==> src/rtl/countdown_pkg.sv <==
// countdown_pkg
//   Shared definitions for the countdown timer block.
//   - state_e       : timer FSM states (IDLE, RUN, PAUSE)
//   - DEFAULT_WIDTH : default width of the load value / remaining count
//   - DEFAULT_EXP_W : default width of the wrapping expiry tally
package countdown_pkg;

    typedef enum logic [1:0] {
        IDLE  = 2'd0,
        RUN   = 2'd1,
        PAUSE = 2'd2
    } state_e;

    localparam int DEFAULT_WIDTH = 8;
    localparam int DEFAULT_EXP_W = 4;

endpackage : countdown_pkg

==> src/rtl/expiry_counter.sv <==
// expiry_counter
//   EXP_W-bit wrapping up-counter that tallies expiry pulses since the last load.
//   Ports:
//     clk      in  : rising-edge clock
//     rst      in  : synchronous active-high reset, clears the tally
//     clear_i  in  : synchronous clear (load accepted)
//     en_i     in  : count one event this edge
//     count_o  out : current tally (registered, wraps modulo 2^EXP_W)
module expiry_counter
    import countdown_pkg::*;
#(
    parameter int EXP_W = DEFAULT_EXP_W
) (
    input  logic             clk,
    input  logic             rst,
    input  logic             clear_i,
    input  logic             en_i,
    output logic [EXP_W-1:0] count_o
);

    localparam logic [EXP_W-1:0] TALLY_ONE = EXP_W'(1);

    logic [EXP_W-1:0] count_q;
    logic [EXP_W-1:0] count_d;

    // A clear and an event on the same edge means a zero-value load that
    // expires immediately: the tally restarts at one, not zero.
    always_comb begin
        count_d = count_q;
        if (clear_i) begin
            count_d = en_i ? TALLY_ONE : '0;
        end else if (en_i) begin
            count_d = count_q + TALLY_ONE;
        end
    end

    always_ff @(posedge clk) begin
        if (rst) begin
            count_q <= '0;
        end else begin
            count_q <= count_d;
        end
    end

    assign count_o = count_q;

endmodule : expiry_counter

==> src/rtl/countdown_timer.sv <==
// countdown_timer
//   Programmable down-counting timer with one-shot and periodic modes.
//   A load handshake sets the start value; the count decrements once per
//   enabled cycle and a single-cycle expiry pulse marks terminal count.
//   Ports:
//     clk        in  : rising-edge clock
//     rst        in  : synchronous active-high reset
//     load_valid in  : load request
//     load_ready out : block can accept a load (combinational)
//     load_value in  : start/reload value, sampled on handshake
//     periodic   in  : mode, sampled on handshake (1 = reload at expiry)
//     pause      in  : level, holds the count while high
//     abort      in  : level, cancels the running timer
//     count      out : remaining count (registered)
//     busy       out : timer is running or paused
//     paused     out : timer is paused
//     expired    out : single-cycle expiry pulse (registered)
//     expiries   out : expiries since last load, wrapping
module countdown_timer
    import countdown_pkg::*;
#(
    parameter int WIDTH = DEFAULT_WIDTH,
    parameter int EXP_W = DEFAULT_EXP_W
) (
    input  logic             clk,
    input  logic             rst,
    input  logic             load_valid,
    output logic             load_ready,
    input  logic [WIDTH-1:0] load_value,
    input  logic             periodic,
    input  logic             pause,
    input  logic             abort,
    output logic [WIDTH-1:0] count,
    output logic             busy,
    output logic             paused,
    output logic             expired,
    output logic [EXP_W-1:0] expiries
);

    localparam logic [WIDTH-1:0] CNT_ONE = WIDTH'(1);

    state_e           state_q,    state_d;
    logic [WIDTH-1:0] count_q,    count_d;
    logic [WIDTH-1:0] reload_q,   reload_d;
    logic             periodic_q, periodic_d;
    logic             expired_q,  expired_d;
    logic             tally_clear;

    assign load_ready = (state_q == IDLE) && !abort;

    always_comb begin
        state_d     = state_q;
        count_d     = count_q;
        reload_d    = reload_q;
        periodic_d  = periodic_q;
        expired_d   = 1'b0;
        tally_clear = 1'b0;

        if (abort) begin
            // Cancel outright: no pulse, tally untouched, any load refused.
            state_d = IDLE;
            count_d = '0;
        end else begin
            case (state_q)
                IDLE: begin
                    if (load_valid) begin
                        reload_d    = load_value;
                        periodic_d  = periodic;
                        count_d     = load_value;
                        tally_clear = 1'b1;
                        // A zero load expires on the spot and never reloads.
                        if (load_value == '0) begin
                            expired_d = 1'b1;
                        end else begin
                            state_d = RUN;
                        end
                    end
                end
                RUN, PAUSE: begin
                    if (pause) begin
                        state_d = PAUSE;
                    end else begin
                        // Leaving PAUSE decrements on the same edge.
                        state_d = RUN;
                        if (count_q == CNT_ONE) begin
                            expired_d = 1'b1;
                            if (periodic_q) begin
                                count_d = reload_q;
                            end else begin
                                count_d = '0;
                                state_d = IDLE;
                            end
                        end else if (count_q != '0) begin
                            count_d = count_q - CNT_ONE;
                        end
                    end
                end
                default: begin
                    state_d = IDLE;
                    count_d = '0;
                end
            endcase
        end
    end

    always_ff @(posedge clk) begin
        if (rst) begin
            state_q    <= IDLE;
            count_q    <= '0;
            reload_q   <= '0;
            periodic_q <= 1'b0;
            expired_q  <= 1'b0;
        end else begin
            state_q    <= state_d;
            count_q    <= count_d;
            reload_q   <= reload_d;
            periodic_q <= periodic_d;
            expired_q  <= expired_d;
        end
    end

    expiry_counter #(
        .EXP_W (EXP_W)
    ) u_expiry_counter (
        .clk     (clk),
        .rst     (rst),
        .clear_i (tally_clear),
        .en_i    (expired_d),
        .count_o (expiries)
    );

    assign count   = count_q;
    assign busy    = (state_q != IDLE);
    assign paused  = (state_q == PAUSE);
    assign expired = expired_q;

endmodule : countdown_timer

==> config.mk <==
export PLATFORM = ihp-sg13g2
export DESIGN_NAME = countdown_timer
export DESIGN_NICKNAME = d
export VERILOG_FILES = /design/src/rtl/countdown_pkg.sv /design/src/rtl/expiry_counter.sv /design/src/rtl/countdown_timer.sv
export SDC_FILE = /design/constraint.sdc
export NUM_CORES = 1
export LEC_CHECK = 0
export ABC_AREA = 1
export BUFFER_PORTS_ARGS = -buffer_cell sg13g2_buf_2
export CORE_UTILIZATION = 50
export CTS_CLUSTER_DIAMETER = 30
export DETAILED_ROUTE_END_ITERATION = 6
export PLACE_DENSITY_LB_ADDON = 0.3
export SYNTH_ARGS = -nofsm -noshare
export SYNTH_HDL_FRONTEND = slang
export SYNTH_HIERARCHICAL = 1
export SYNTH_SLANG_ARGS = --single-unit
==> constraint.sdc <==
create_clock -name clk -period 1.4 [get_ports clk]
set_input_delay 0.28 -clock clk [delete_from_list [all_inputs] [get_ports clk]]
set_output_delay 0.28 -clock clk [all_outputs]
set_load 0.02 [all_outputs]
==> ihp-sg13g2_excerpts/config.mk <==
# Some lines of ihp-sg13g2/config.mk
# A value set with ?= is a default, which the design's own settings replace.
export DONT_USE_CELLS += \
sg13g2_lgcp_1 \
sg13g2_sighold \
sg13g2_slgcp_1 \
sg13g2_dfrbp_2
export IO_PLACER_V ?= Metal2
export IO_PLACER_H ?= Metal3
export CORE_MARGIN ?= 17.5
export PLACE_DENSITY ?= 0.65
export MIN_ROUTING_LAYER    ?= Metal2
export MAX_ROUTING_LAYER    ?= Metal5
==> ihp-sg13g2_excerpts/tech.lef <==
# Some lines of ihp-sg13g2/lef/sg13g2_tech.lef
LAYER Metal2
  TYPE ROUTING ;
  DIRECTION VERTICAL ;
  PITCH 0.48 ;
  WIDTH 0.20 ;
END Metal2
LAYER Metal3
  TYPE ROUTING ;
  DIRECTION HORIZONTAL ;
  PITCH 0.42 ;
  WIDTH 0.20 ;
END Metal3
LAYER Metal4
  TYPE ROUTING ;
  DIRECTION VERTICAL ;
  PITCH 0.48 ;
  WIDTH 0.20 ;
END Metal4
LAYER Metal5
  TYPE ROUTING ;
  DIRECTION HORIZONTAL ;
  PITCH 0.42 ;
  WIDTH 0.20 ;
END Metal5
# Some lines of ihp-sg13g2/lef/sg13g2_stdcell.lef
SITE CoreSite
  CLASS CORE ;
  SIZE 0.48 BY 3.78 ;
END CoreSite
==> ihp-sg13g2_excerpts/setRC.tcl <==
# Some lines of ihp-sg13g2/setRC.tcl
# Resistance in kohm and capacitance in pF, per um of wire. Final timing uses extracted values instead.
set_layer_rc -layer Metal2 -resistance 2.53519E-03 -capacitance 1.69121E-04
set_layer_rc -layer Metal3 -resistance 1.54329E-03 -capacitance 1.82832E-04
set_layer_rc -layer Metal4 -resistance 6.31424E-04 -capacitance 1.66454E-04
set_layer_rc -layer Metal5 -resistance 6.84051E-04 -capacitance 8.57431E-05
set_wire_rc -signal -resistance 2.07259E-03 -capacitance 1.73072E-04
set_wire_rc -clock -resistance 2.48603E-03 -capacitance 1.44812E-04
==> ihp-sg13g2_excerpts/cells.lib <==
/* Parts of the Liberty data used for synthesis and timing (excerpt, values as in the source).
   Cells: for some kinds of gate, the type with the most total area after synthesis of run 1. It
   also covers part of the worst setup path after layout of run 1. Some of that path's arcs have
   their delay table, with only the index points near the path's slews and loads. Other cells,
   attributes and tables are omitted. */
/* ihp-sg13g2/lib/sg13g2_stdcell_typ_1p20V_25C.lib */
library (sg13g2_stdcell_typ_1p20V_25C) {
  delay_model : table_lookup;
  capacitive_load_unit (1,pf);
  leakage_power_unit : "1pW";
  time_unit : "1ns";
  voltage_unit : "1V";
  nom_temperature : 25;
  nom_voltage : 1.2;
  operating_conditions (sg13g2_stdcell_typ_1p20V_25C) {
    process : 1;
    temperature : 25;
    voltage : 1.2;
  }
  lu_table_template (TIMING_DELAY_7x7ds1) {
    variable_1 : input_net_transition;
    variable_2 : total_output_net_capacitance;
  }
  cell (sg13g2_a21oi_1) {
    area : 9.072;
    cell_leakage_power : 114.477;
    pin (Y) {
      direction : "output";
      function : "!((A1*A2)+B1)";
      timing () {
        related_pin : "A1";
        timing_sense : negative_unate;
        timing_type : combinational;
        cell_rise (TIMING_DELAY_7x7ds1) {
          index_1 ("0.0966, 0.174");
          index_2 ("0.001, 0.0234");
          values ( \
            "0.0726478, 0.211162", \
            "0.0867366, 0.238452" \
          );
        }
      }
    }
    pin (A1) {
      direction : "input";
      capacitance : 0.00301392;
      rise_capacitance : 0.00298592;
      fall_capacitance : 0.00304192;
    }
    pin (A2) {
      direction : "input";
      capacitance : 0.00304949;
      rise_capacitance : 0.00309582;
      fall_capacitance : 0.00300316;
    }
    pin (B1) {
      direction : "input";
      capacitance : 0.00287829;
      rise_capacitance : 0.0029488;
      fall_capacitance : 0.00280779;
    }
  }
  cell (sg13g2_buf_2) {
    area : 9.072;
    pin (X) {
      direction : "output";
      function : "A";
      timing () {
        related_pin : "A";
        timing_sense : positive_unate;
        timing_type : combinational;
        cell_fall (TIMING_DELAY_7x7ds1) {
          index_1 ("0.0186, 0.0966");
          index_2 ("0.001, 0.0468, 0.078");
          values ( \
            "0.0610477, 0.122568, 0.157706", \
            "0.0973287, 0.160149, 0.195372" \
          );
        }
      }
    }
    pin (A) {
      direction : "input";
      capacitance : 0.00261926;
      rise_capacitance : 0.002663;
      fall_capacitance : 0.00257552;
    }
  }
  cell (sg13g2_dfrbpq_1) {
    area : 48.9888;
    cell_leakage_power : 510.516;
    pin (Q) {
      direction : "output";
      function : "IQ";
    }
    pin (CLK) {
      direction : "input";
      capacitance : 0.00276968;
      rise_capacitance : 0.00296935;
      fall_capacitance : 0.00253673;
    }
    pin (D) {
      direction : "input";
      capacitance : 0.00141962;
      rise_capacitance : 0.00140953;
      fall_capacitance : 0.00142972;
    }
    pin (RESET_B) {
      direction : "input";
      capacitance : 0.00508666;
      rise_capacitance : 0.00509659;
      fall_capacitance : 0.00507838;
    }
    ff (IQ,IQN) {
      clear : "RESET_B'";
      clocked_on : "CLK";
      next_state : "D";
    }
  }
  cell (sg13g2_inv_1) {
    area : 5.4432;
    pin (Y) {
      direction : "output";
      function : "!(A)";
      timing () {
        related_pin : "A";
        timing_sense : negative_unate;
        timing_type : combinational;
        cell_rise (TIMING_DELAY_7x7ds1) {
          index_1 ("0.0186, 0.0966, 0.174");
          index_2 ("0.001, 0.0234");
          values ( \
            "0.0205647, 0.0848969", \
            "0.0398334, 0.127379", \
            "0.0494593, 0.16103" \
          );
        }
      }
    }
    pin (A) {
      direction : "input";
      capacitance : 0.00286745;
      rise_capacitance : 0.0029192;
      fall_capacitance : 0.00281571;
    }
  }
  cell (sg13g2_nand2_1) {
    area : 7.2576;
    cell_leakage_power : 81.2456;
    pin (Y) {
      direction : "output";
      function : "!(A*B)";
    }
    pin (A) {
      direction : "input";
      capacitance : 0.00288593;
      rise_capacitance : 0.00292764;
      fall_capacitance : 0.00284422;
    }
    pin (B) {
      direction : "input";
      capacitance : 0.00297812;
      rise_capacitance : 0.00309603;
      fall_capacitance : 0.0028602;
    }
  }
  cell (sg13g2_nand2_2) {
    area : 10.8864;
    pin (Y) {
      direction : "output";
      function : "!(A*B)";
      timing () {
        related_pin : "A";
        timing_sense : negative_unate;
        timing_type : combinational;
        cell_fall (TIMING_DELAY_7x7ds1) {
          index_1 ("0.0186, 0.0966, 0.174, 0.3294");
          index_2 ("0.001, 0.0468");
          values ( \
            "0.027759, 0.128487", \
            "0.0486642, 0.169885", \
            "0.0604594, 0.205843", \
            "0.0763355, 0.262417" \
          );
        }
      }
    }
    pin (A) {
      direction : "input";
      capacitance : 0.00559162;
      rise_capacitance : 0.00568422;
      fall_capacitance : 0.00549903;
    }
    pin (B) {
      direction : "input";
      capacitance : 0.00571313;
      rise_capacitance : 0.00595231;
      fall_capacitance : 0.00547395;
    }
  }
  cell (sg13g2_nor2_1) {
    area : 7.2576;
    pin (Y) {
      direction : "output";
      function : "!(A+B)";
      timing () {
        related_pin : "A";
        timing_sense : negative_unate;
        timing_type : combinational;
        cell_rise (TIMING_DELAY_7x7ds1) {
          index_1 ("0.0186, 0.0966, 0.174");
          index_2 ("0.001, 0.0234");
          values ( \
            "0.0419479, 0.172917", \
            "0.0656106, 0.20404", \
            "0.078468, 0.231196" \
          );
        }
      }
    }
    pin (A) {
      direction : "input";
      capacitance : 0.00304068;
      rise_capacitance : 0.00301218;
      fall_capacitance : 0.00306918;
    }
    pin (B) {
      direction : "input";
      capacitance : 0.00291906;
      rise_capacitance : 0.00299277;
      fall_capacitance : 0.00284534;
    }
  }
}
# Use of the excerpt's cells after synthesis of run 1

Cells by type:

| cell type        | number | total area (um^2) |
|---|---|---|
| dfrbpq_1         | 24     | 1175.7 |
| nand2_1          | 34     | 246.8 |
| a21oi_1          | 22     | 199.6 |
| inv_1            | 21     | 114.3 |
| nand2_2          | 9      | 98.0 |
| nor2_1           | 11     | 79.8 |
| buf_2            | 1      | 9.1 |
| other types (20) | 69     | 787.4 |
| total            | 191    | 2710.7 |

# Slew, load and delay along the final worst setup path of run 1

With extracted wires. A load is pins plus wire; the timer also models wire resistance, so a delay can differ from the table's value at that load.

Path type: in2reg
Arrival at the input port: 0.2800 ns

Arc by arc:

| cell type | pins   | edges      | wire delay to the input (ns) | input transition (ns) | output load (pF) | cell delay (ns) | arrival at the output (ns) |
|---|---|---|---|---|---|---|---|
| buf_2     | A->X   | fall->fall | 0.0000                       | 0.0001                | 0.0162           | 0.0726          | 0.3527 |
| inv_1     | A->Y   | fall->rise | 0.0002                       | 0.0362                | 0.0073           | 0.0445          | 0.3974 |
| nand4_1   | D->Y   | rise->fall | 0.0000                       | 0.0394                | 0.0054           | 0.1247          | 0.5220 |
| nor2_1    | A->Y   | fall->rise | 0.0001                       | 0.0954                | 0.0127           | 0.1371          | 0.6592 |
| nand3_1   | A->Y   | rise->fall | 0.0002                       | 0.1285                | 0.0074           | 0.1202          | 0.7797 |
| a21oi_1   | A1->Y  | fall->rise | 0.0001                       | 0.0970                | 0.0099           | 0.1278          | 0.9076 |
| nand2_2   | B->Y   | rise->fall | 0.0001                       | 0.1076                | 0.0062           | 0.0723          | 0.9799 |
| nor2b_2   | A->Y   | fall->rise | 0.0000                       | 0.0437                | 0.0203           | 0.0967          | 1.0767 |
| nand2_2   | A->Y   | rise->fall | 0.0002                       | 0.1008                | 0.0095           | 0.0720          | 1.1488 |
| nand2b_2  | B->Y   | fall->rise | 0.0000                       | 0.0524                | 0.0036           | 0.0325          | 1.1814 |
| nor2b_2   | B_N->Y | rise->rise | 0.0000                       | 0.0268                | 0.0023           | 0.0863          | 1.2677 |

Arrival: 1.2677 ns
Required time: 1.4751 ns
Path slack: 0.2074 ns

==> qor.yml, run 1 <==
power:
  powerDensity_mw_per_mm2: 458
  switching_share_pct: 19.8
  p_seq_share_pct: 66.6
  switching_power_w: 0.000293
  total_power_w: 0.00147
  p_int_w: 0.00118
  p_clk_share_pct: 18.4
  p_leak_nw: 134
  ir_worst_vdd_mv: 4.18
  power_frac_comb_pct: 15.0
global_routing:
  grt_util_all_layers_pct: 5.72
  grt-ovfl-total: 0
  grt_pass1_wl_microns: 7630
  grt_antenna_before_repair: 0
  grt_max_degree: 9
  grt_pass1_vias: 1329
timing:
  drv_fanout: 0
  layout_worst_path_cycle_share_pct: 85.2
  slew_headroom_pct: 92.3
  finalHoldViolCount: 0
  setup_viol_count_final: 0
  drv_slew: 0
  rsz0062_at_grt: "no"
  finClkSkew_ns: 0.00817
  setup_tns_ns: 0
  max_freq_ghz: 0.839
  period_needed_ns: 1.19
  tightest_slew_ns: 0.193
setup_path:
  worstPathArrival_ns: 1.27
  crit_start: "load_value[2]"
  crit_type: "input port to flip-flop"
  end_kind: "flip-flop"
  cp-start-kind: "input port"
  crit_fanout: 4
  r2r-start: "count[0]"
  worstPathRequired_ns: 1.48
clock_tree:
  cts_sinks: 24
  clk_latency_ns: 0.19
  cts_root_buf: "buf_4"
  cts_tree: "done"
  postCtsSetupBuffers: 0
  ctsHoldBuffers: 0
  cts-resized-gates: 0
  cts_htree_levels: 2
  clock_path_buffers: 2
  cts_buffers: 5
  clk_pin_slew_ns: 0.04
placement:
  gp_congestion: 0.464
  hpwlAfterDp_microns: 3960
  portBuffers: 29
  place_area_sq_mm: 0.00315
logic_synthesis:
  synth.area.top_cells: "dfrbpq_1 43%, nand2_1 9.1%, a21oi_1 7.4%"
  yosys_warnings: 4
  ys_seq_area_share_pct: 43.4
  syn-instance-count: 191
  synthFlopType: "dfrbpq_1"
  synth_area_sq_mm: 0.00271
  ys_types: 27
  syn_avg_cell_area_sq_um: 14.2
  yosysTopAreaCellShare_pct: 43.4
  yosys.area.top_type: "dfrbpq_1"
  ys_ff_latch: 24
hold_path:
  hold_class: "input port to flip-flop"
  hold_start: "rst"
routing:
  drt-vias-per-instance: 5.05
  wl_per_cell_microns: 18.5
  postRouteAntennaNets: 0
  drt_iter0_markers: 82
  dr.pass1.iters: 4
  drt-total-wl_microns: 4740
  post-route-drc-count: 0
  num_vias: 1294
job:
  cap_violations: 0
die:
  core_sq_mm: 0.00524
  dieArea_sq_mm: 0.0118
  tap_cells: 0
  dieWidth_microns: 109
  rows: 19
  die_h_microns: 109
  start_util_pct: 51.7
  ioPinCount: 30
finish:
  area_growth_pct: 18.9
  nets: 272
  final_area_sq_mm: 0.00322
  diodes: 0
  n_fill_cell: 320
  drive_gt1_share_pct: 26.2
outcome:
  status: "complete, no violations"
## critical path, cell delays in order
cell and delay [ns]:
buf_2 0.07, inv_1 0.04, nand4_1 0.12, nor2_1 0.14, nand3_1 0.12, a21oi_1 0.13, nand2_2 0.07, nor2b_2 0.10
nand2_2 0.07, nand2b_2 0.03, nor2b_2 0.09
## flip-flops by register name, summed over array words and instances, names as in the netlist
name,cells
reload_q,8
u_expiry_counter/count_o,4
expired,1
count,8
periodic_q,1
state_q,2
## kinds of logic (layout without fill, tap and decap cells)
logic type                after synthesis  after routing  synth area share, %
other                                   2             24                0.535
DFF                                    24             24                 43.4
AOI/OAI and AO/OA                      42             42                 16.1
and+or+nand+nor                        90             90                 29.3
xor gates and xnor gates                5              5                 2.68
buffers and inverters                  28             71                 8.10
## synthesized netlist by cell type (4+ instances only)
| library cell | n |
|---|---|
| inv_1 | 21 |
| a21oi_2 | 10 |
| nand3_1 | 11 |
| nor2_1 | 11 |
| nor2b_1 | 4 |
| dfrbpq_1 | 24 |
| o21ai_1 | 10 |
| nand2_2 | 9 |
| nand2_1 | 34 |
| a21oi_1 | 22 |
| xnor2_1 | 4 |
| nor2_2 | 6 |
## power by group through the flow
stage | logic [W] | registers (W) | clock network (W)
after global routing | 0.000247 | 0.000985 | 0.000305
after CTS | 0.000221 | 0.000983 | 0.000278
after global placement | 0.000216 | 0.000994 | 0
after detailed placement | 0.000219 | 0.000995 | 0
final | 0.000221 | 0.000983 | 0.000271
after floorplan | 0.000158 | 0.000998 | 0
## stage by stage
step,cells,util [%],hold slack [ns],setup WS [ns]
6_report,256,61.5,0.239,0.207
4_1_cts,256,61.5,0.236,0.214
2_1_floorplan,213,-,0.309,0.124
3_5_place_dp,251,60.1,0.297,0.0227
3_3_place_gp,251,60.1,0.292,0.0659
5_1_grt,256,61.5,0.234,0.0836
## cells in the final DEF (no fill, tap or decap)
cell / n
nand4_1: 2
dfrbpq_1: 24
and2_1: 1
buf_2: 30
nor2_2: 6
nor3_1: 2
inv_4: 1
xnor2_1: 4
tiehi: 24
nor2b_2: 3
buf_4: 5
nor2b_1: 4
nand2_2: 9
buf_1: 13
a21oi_2: 10
xor2_1: 1
nand2b_2: 2
and3_1: 1
nand3_1: 11
nand2b_1: 3
inv_2: 1
nor2_1: 11
a21oi_1: 22
nand2_1: 34
nor4_1: 1
o21ai_1: 10
inv_1: 21
## per-layer routing
layer   global-route usage (%)  share of wire [%]  routed length (microns)
Metal2                    15.6                 57                     2700
Metal3                    8.32                 42                     1970
Metal4                       0                1.4                       68
Metal5                       0                  0                        0
## area by class of cell
class                           count  area (sq um)  share of cell area (%)
Multi-Input combinational cell    137          1300                    40.4
Clock buffer                        5          72.6                    2.25
Timing Repair Buffer               43           367                    11.4
Inverter                           23           132                    4.11
Tie cell                           24           174                    5.41
Sequential cell                    24          1180                    36.5
## final timing paths
path	to	slack [ns]	depth (start not counted)
setup / recovery	u_expiry_counter/count_o[3]	0.21	11
hold / removal	u_expiry_counter/count_o[0]	0.24	2
setup reg to reg	u_expiry_counter/count_o[3]	0.21	11
hold reg to reg	periodic_q	0.31	2
Note: power is estimated with default switching activity, not from simulation.
==> run 2: changes to the inputs <==
Settings changed: ABC_AREA 1 to unset.
==> run 2 against run 1 <==
  * Sequential power down 1%
  * Sequential share of layout area fell by 1.5 points
  * Synthesized area is 2.3% lower
  * Synthesized cell count is 8.4% lower
  * Register-to-register slack worse by 0.17 ns
  * Non-clock buffer count grew 27
  * Critical path depth down 3
  * Flip-flop and latch count unchanged
  * Largest cell class unchanged
  * Critical path type is now flip-flop to flip-flop
  * Combinational power down 6%
  * Clock power rose by 1%
  * Highest routed layer unchanged
  * Clock skew down 0.0024 ns
==> qor.yml, run 2 <==
outcome:
  status: "complete, no violations"
die:
  dieWidth_microns: 108  # -0.78%
  tap_cells: 0  # unchanged
  ioPinCount: 30  # unchanged
  core_sq_mm: 0.00493  # -5.9%
  start_util_pct: 53.7  # +2.0 points
  die_h_microns: 108  # -0.78%
  rows: 18  # -1
  dieArea_sq_mm: 0.0116  # -1.5%
routing:
  num_vias: 1509  # +17%
  wl_metal4_microns: 358  # +430%
  wl_metal3_microns: 2390  # +22%
  wl_per_cell_microns: 21.3  # +15%
  drt_iter0_markers: 148  # +80%
  drt-vias-per-instance: 5.67  # +12%
  postRouteAntennaNets: 0  # unchanged
  dr.pass1.iters: 4  # unchanged
  metal2Wirelength_microns: 2920  # +8.1%
  drt-total-wl_microns: 5680  # +20%
  post-route-drc-count: 0  # unchanged
global_routing:
  grt_pass1_vias: 1514  # +14%
  grt_use_metal2_pct: 17.5  # +2.0 points
  metal3_usage_pct: 11.1  # +2.8 points
  grt_pass1_wl_microns: 8990  # +18%
  metal4_usage_pct: 0.805  # +0.80 points
  grt_util_all_layers_pct: 7.14  # +1.4 points
  grt_max_degree: 9  # unchanged
  grt_antenna_before_repair: 0  # unchanged
  busiest_layer: "Metal2"
  grt-ovfl-total: 0  # unchanged
setup_path:
  critPathSlowestCell: "nor4_2"
  max_stage_delay_ns: 0.26  # +0.12 ns
  worstPathRequired_ns: 1.46  # -0.02 ns
  crit_fanout: 5  # +1
  crit_top_cell: "nand2_2"
  cp_cell_sequence: "nor4_2, nand2_2, o21ai_1, nor2b_2, buf_1, nand2_2, xor2_1, nor3_2"
  crit_type: "flip-flop to flip-flop"
  cp-start-kind: "flip-flop"
  r2r_cells: 8  # -3
  end_kind: "flip-flop"
  worstPathArrival_ns: 1.43  # +0.16 ns
logic_synthesis:
  ys_ff_latch: 24  # unchanged
  yosys.area.top_type: "dfrbpq_1"
  yosys_warnings: 4  # unchanged
  ys_types: 29  # +7.4%
  synthFlopType: "dfrbpq_1"
  syn-instance-count: 175  # -8.4%
  synth_most_common_cell: "nand2_1"
  yosysTopAreaCellShare_pct: 44.4  # +1.0 points
  ys_seq_area_share_pct: 44.4  # +1.0 points
  synth.area.top_cells: "dfrbpq_1 44%, nand2_1 7.9%, a21oi_1 5.5%"
  synth_area_sq_mm: 0.00265  # -2.3%
  synth_common_cells: "29 x nand2_1, 24 x dfrbpq_1, 16 x a21oi_1"
  syn_avg_cell_area_sq_um: 15.1  # +6.7%
timing:
  max_freq_ghz: 0.732  # -13%
  fin_hold_ws_ns: 0.264  # +0.0252 ns
  layout_worst_path_cycle_share_pct: 97.6  # +12 points
  period_needed_ns: 1.37  # +0.173 ns
  setup_viol_count_final: 0  # unchanged
  finalHoldViolCount: 0  # unchanged
  tightest_slew_ns: 0.267  # +0.0742 ns
  drv_slew: 0  # unchanged
  rsz0062_at_grt: "yes"
  slew_headroom_pct: 89.4  # -3.0 points
  finClkSkew_ns: 0.00581  # -0.00236 ns
  drv_fanout: 0  # unchanged
clock_tree:
  clk_pin_slew_ns: 0.04  # about the same
  ctsHoldBuffers: 0  # unchanged
  clk_latency_ns: 0.19  # about the same
  cts_root_buf: "buf_4"
  cts_sinks: 24  # unchanged
  cts_htree_levels: 2  # unchanged
  cts_tree: "done"
  cts_buffers: 5  # unchanged
  clock_path_buffers: 2  # unchanged
finish:
  layout_commonest_cell: "buf_1"
  diodes: 0  # unchanged
  area_growth_pct: 27.1
  drive_gt1_share_pct: 16.9  # -9.3 points
  stdcell_count: 266  # +3.9%
  nets: 282  # +3.7%
  final_cell_mix: "41 x buf_1, 29 x buf_2, 28 x nand2_1, 24 x tiehi, 22 x dfrbpq_1"
  n_fill_cell: 269  # -16%
  utilization_pct: 68.3  # +6.8 points
power:
  powerDensity_mw_per_mm2: 432  # -5.7%
  ir_worst_vdd_mv: 5.45  # +30%
  total_power_w: 0.00145  # -1.4%
  p_leak_nw: 110  # -18%
placement:
  hpwlAfterDp_microns: 4470  # +13%
  gp_congestion: 0.488  # +5.1%
  portBuffers: 29  # unchanged
  dpl.cell_count: 251  # unchanged
hold_path:
  hold_class: "input port to flip-flop"
  hold_depth: 3  # +1
job:
  cap_violations: 0  # unchanged
## run 2: cell count changes after synthesis, moves of 5 or more
cell	previous run	this run
a21oi_1	22	16
nor3_1	2	11
a22oi_1	0	5
and3_1	1	7
nand2_1	34	29
inv_1	21	7
nor2_2	6	0
nand2_2	9	2
a21oi_2	10	0
## run 2: kinds of logic (layout without fill, tap and decap cells)
kind of cell / after synthesis / in the layout / synth area share (%)
muxes: 1 / 1 / 0.685
AOI/OAI and AO/OA: 38 / 38 / 14.2
xor gates and xnor gates: 7 / 7 / 3.84
and+or+nand+nor: 90 / 90 / 31.2
buffers and inverters: 13 / 82 / 5.21
other: 2 / 24 / 0.548
DFF: 24 / 24 / 44.4
## run 2: timing repair
action                     in CTS  in global routing
hold endpoints to repair        0                  0
setup buffers                   7                  4
pin swaps                       1                  5
setup endpoints to repair       1                  9
resized for setup               1                  4
## run 2: critical path, delay by kind of cell, from the launching register on
family,cells,cell delay (ns)
compound gates,1,0.16
xor+xnor,1,0.11
buf+inv,1,0.09
flops,1,0.23
simple gates,5,0.65
## run 2: cell type report
cell class	count	area, sq um	share of cell area (%)
Inverter	7	38.1	1.13
Tie cell	24	174	5.17
Clock buffer	5	72.6	2.16
Sequential cell	24	1180	35.0
Multi-Input combinational cell	136	1340	39.9
Timing Repair Buffer	70	561	16.6
## run 2: power breakdown
part	internal (W)	total (W)	switching [W]
Clock	0.000132	0.000275	0.000144
Combinational	0.0000824	0.000208	0.000125
Sequential	0.000957	0.000971	0.0000135
Total	0.00117	0.00145	0.000282
## run 2: metrics by stage
stage	setup WS (ns)	setup TNS, ns	area [sq um]
floorplan	-0.0577	-0.109	2810
global placement	-0.0475	-0.0736	3200
detailed placement	-0.101	-0.181	3200
CTS	0.00364	0	3330
global route	-0.137	-0.455	3370
finish	0.0343	0	3370
## run 2: worst paths after layout
path	slack, ns	endpoint	from
worst min-delay path	0.26	periodic_q	periodic
worst min register to register	0.31	reload_q[3]	reload_q[3]
worst max-delay path	0.03	u_expiry_counter/count_o[1]	count[7]
worst max register to register	0.03	u_expiry_counter/count_o[1]	count[7]
## run 2: routing by layer
| metal | vias to the layer above | share of wire [%] |
|---|---|---|
| Metal5 | - | 0 |
| Metal2 | 658 | 51 |
| Metal3 | 60 | 42 |
| Metal4 | 0 | 6.3 |
| Metal1 | 791 | - |
==> run 3: changes to the inputs <==
==> constraint.sdc (replaced) <==
create_clock -name clk -period 1.4 [get_ports clk]
set_input_delay 0.14 -clock clk [delete_from_list [all_inputs] [get_ports clk]]
set_output_delay 0.14 -clock clk [all_outputs]
set_load 0.02 [all_outputs]
==> run 3 against run 2 <==
  * Via count decreased by 6.8%
  * Worst hold slack got worse by 0.17 ns
  * Wire length is 4.1% lower
  * Sequential share of layout area up 1.3 points
  * Die area unchanged
  * Clock skew hardly changed
  * Combinational power barely moved
  * Maximum frequency up 2.8%
  * Cell count is 6.4% lower
  * Critical endpoint is now u_expiry_counter/count_o[3]
  * Largest cell class unchanged
  * Highest routed layer unchanged
==> qor.yml, run 3 (synthesis gave the netlist of run 2 again) <==
clock_tree:
  clk_pin_slew_ns: 0.05  # about the same
  clk_latency_ns: 0.19  # about the same
  cts_buffers: 5  # unchanged
  cts_root_buf: "buf_4"
  cts_sinks: 24  # unchanged
  ctsHoldBuffers: 0  # unchanged
  cts_htree_levels: 2  # unchanged
  clock_path_buffers: 2  # unchanged
  cts_tree: "done"
setup_path:
  crit_fanout: 4  # -1
  worstPathArrival_ns: 1.39  # -0.04 ns
  cp-start-kind: "flip-flop"
  end_kind: "flip-flop"
  crit_type: "flip-flop to flip-flop"
  worstPathRequired_ns: 1.46  # about the same
placement:
  place_area_sq_mm: 0.00314  # -2.0%
  hpwlAfterDp_microns: 4420  # -1.1%
  portBuffers: 29  # unchanged
  gp_congestion: 0.489  # +0.37%
  dpl.cell_count: 242  # -3.6%
  place_ws_ns: 0.0437  # +0.144 ns
routing:
  drt_iter0_markers: 100  # -32%
  drt-total-wl_microns: 5440  # -4.1%
  num_vias: 1407  # -6.8%
  post-route-drc-count: 0  # unchanged
  drt-vias-per-instance: 5.65  # -0.39%
  postRouteAntennaNets: 0  # unchanged
  dr.pass1.iters: 4  # unchanged
  wl_per_cell_microns: 21.9  # +2.4%
timing:
  max_freq_ghz: 0.753  # +2.8%
  finClkSkew_ns: 0.00623  # +0.000420 ns
  finalHoldViolCount: 0  # unchanged
  rsz0062_at_grt: "yes"
  period_needed_ns: 1.33  # -0.0376 ns
  tightest_slew_ns: 0.248  # -0.0189 ns
  drv_slew: 0  # unchanged
  layout_worst_path_cycle_share_pct: 94.9  # -2.7 points
  setup_viol_count_final: 0  # unchanged
  setup_ws_ns: 0.0719  # +0.0376 ns
  drv_fanout: 0  # unchanged
  slew_headroom_pct: 90.1  # +0.75 points
  fin_hold_ws_ns: 0.0962  # -0.168 ns
global_routing:
  grt_pass1_wl_microns: 8900  # -0.96%
  grt_max_degree: 9  # unchanged
  grt_pass1_vias: 1507  # -0.46%
  grt_util_all_layers_pct: 6.96  # -0.17 points
  grt-ovfl-total: 0  # unchanged
  grt_antenna_before_repair: 0  # unchanged
die:
  start_util_pct: 53.7  # unchanged
  dieWidth_microns: 108  # unchanged
  dieArea_sq_mm: 0.0116  # unchanged
  rows: 18  # unchanged
  core_sq_mm: 0.00493  # unchanged
  tap_cells: 0  # unchanged
  ioPinCount: 30  # unchanged
  die_h_microns: 108  # unchanged
finish:
  utilization_pct: 65.7  # -2.5 points
  layout_commonest_cell: "buf_2"
  final_area_sq_mm: 0.00324  # -3.7%
  final_cell_mix: "31 x buf_2, 29 x nand2_1, 24 x tiehi, 23 x dfrbpq_1, 22 x buf_1"
  diodes: 0  # unchanged
  stdcell_count: 249  # -6.4%
  drive_gt1_share_pct: 18.1  # +1.2 points
  area_growth_pct: 22.4
  nets: 265  # -6.0%
job:
  cap_violations: 0  # unchanged
power:
  powerDensity_mw_per_mm2: 448  # +3.7%
  ir_worst_vdd_mv: 4.27  # -22%
  p_leak_nw: 117  # +6.2%
outcome:
  status: "complete, no violations"
hold_path:
  hold_class: "input port to flip-flop"
## run 3: cell count changes in the layout (fill, tap and decap cells not counted)
cell	delta
dfrbpq_2	-1
buf_2	+2
dfrbpq_1	+1
buf_1	-19
nand2_2	-1
nand2_1	+1
## run 3: area by class of cell
class,instances,area (sq um)
clock buffer,5,72.6
fill,274,1690
inverter,7,38.1
multi-input combinational,136,1340
sequential,24,1180
tie,24,174
timing repair buffer,53,441
## run 3: path summary, 6_finish.rpt
path / from / end / slack [ns] / cells past startpoint
min: rst / u_expiry_counter/count_o[0] / 0.1 / 2
min reg2reg: reload_q[4] / reload_q[4] / 0.31 / 2
max: state_q[1] / u_expiry_counter/count_o[3] / 0.07 / 8
max reg2reg: state_q[1] / u_expiry_counter/count_o[3] / 0.07 / 8
## run 3: repair_timing
item,in CTS,in global routing
resized for setup,0,3
setup endpoints to repair,0,4
setup buffers,0,2
## run 3: where the power goes
| part | internal (W) | switching (W) | total (W) |
|---|---|---|---|
| sequential | 0.000957 | 0.0000114 | 0.000968 |
| combinational | 0.0000790 | 0.000126 | 0.000205 |
| clock | 0.000132 | 0.000146 | 0.000278 |
## run 3: per-stage QoR
step                      total power, W  TNS (ns)
after global placement           0.00117         0
after CTS                        0.00145         0
after floorplan                  0.00110    -0.109
final                            0.00145         0
after global routing             0.00151   -0.0382
after detailed placement         0.00117         0
## run 3: per-layer routing
| layer | track usage, % | vias up | wire, microns |
|---|---|---|---|
| Metal1 | - | 759 | - |
| Metal4 | 0 | 0 | 138 |
| Metal5 | 0 | - | 0 |
| Metal3 | 11.1 | 23 | 2430 |
| Metal2 | 17.6 | 625 | 2880 |
## run 3: worst max-delay path, stage by stage, from the launching register on
cell	delay, ns
dfrbpq_2	0.21
xor2_1	0.12
and3_1	0.16
nand2_2	0.06
o21ai_1	0.13
nor2b_2	0.18
nand4_1	0.12
xor2_1	0.13
nor3_2	0.08
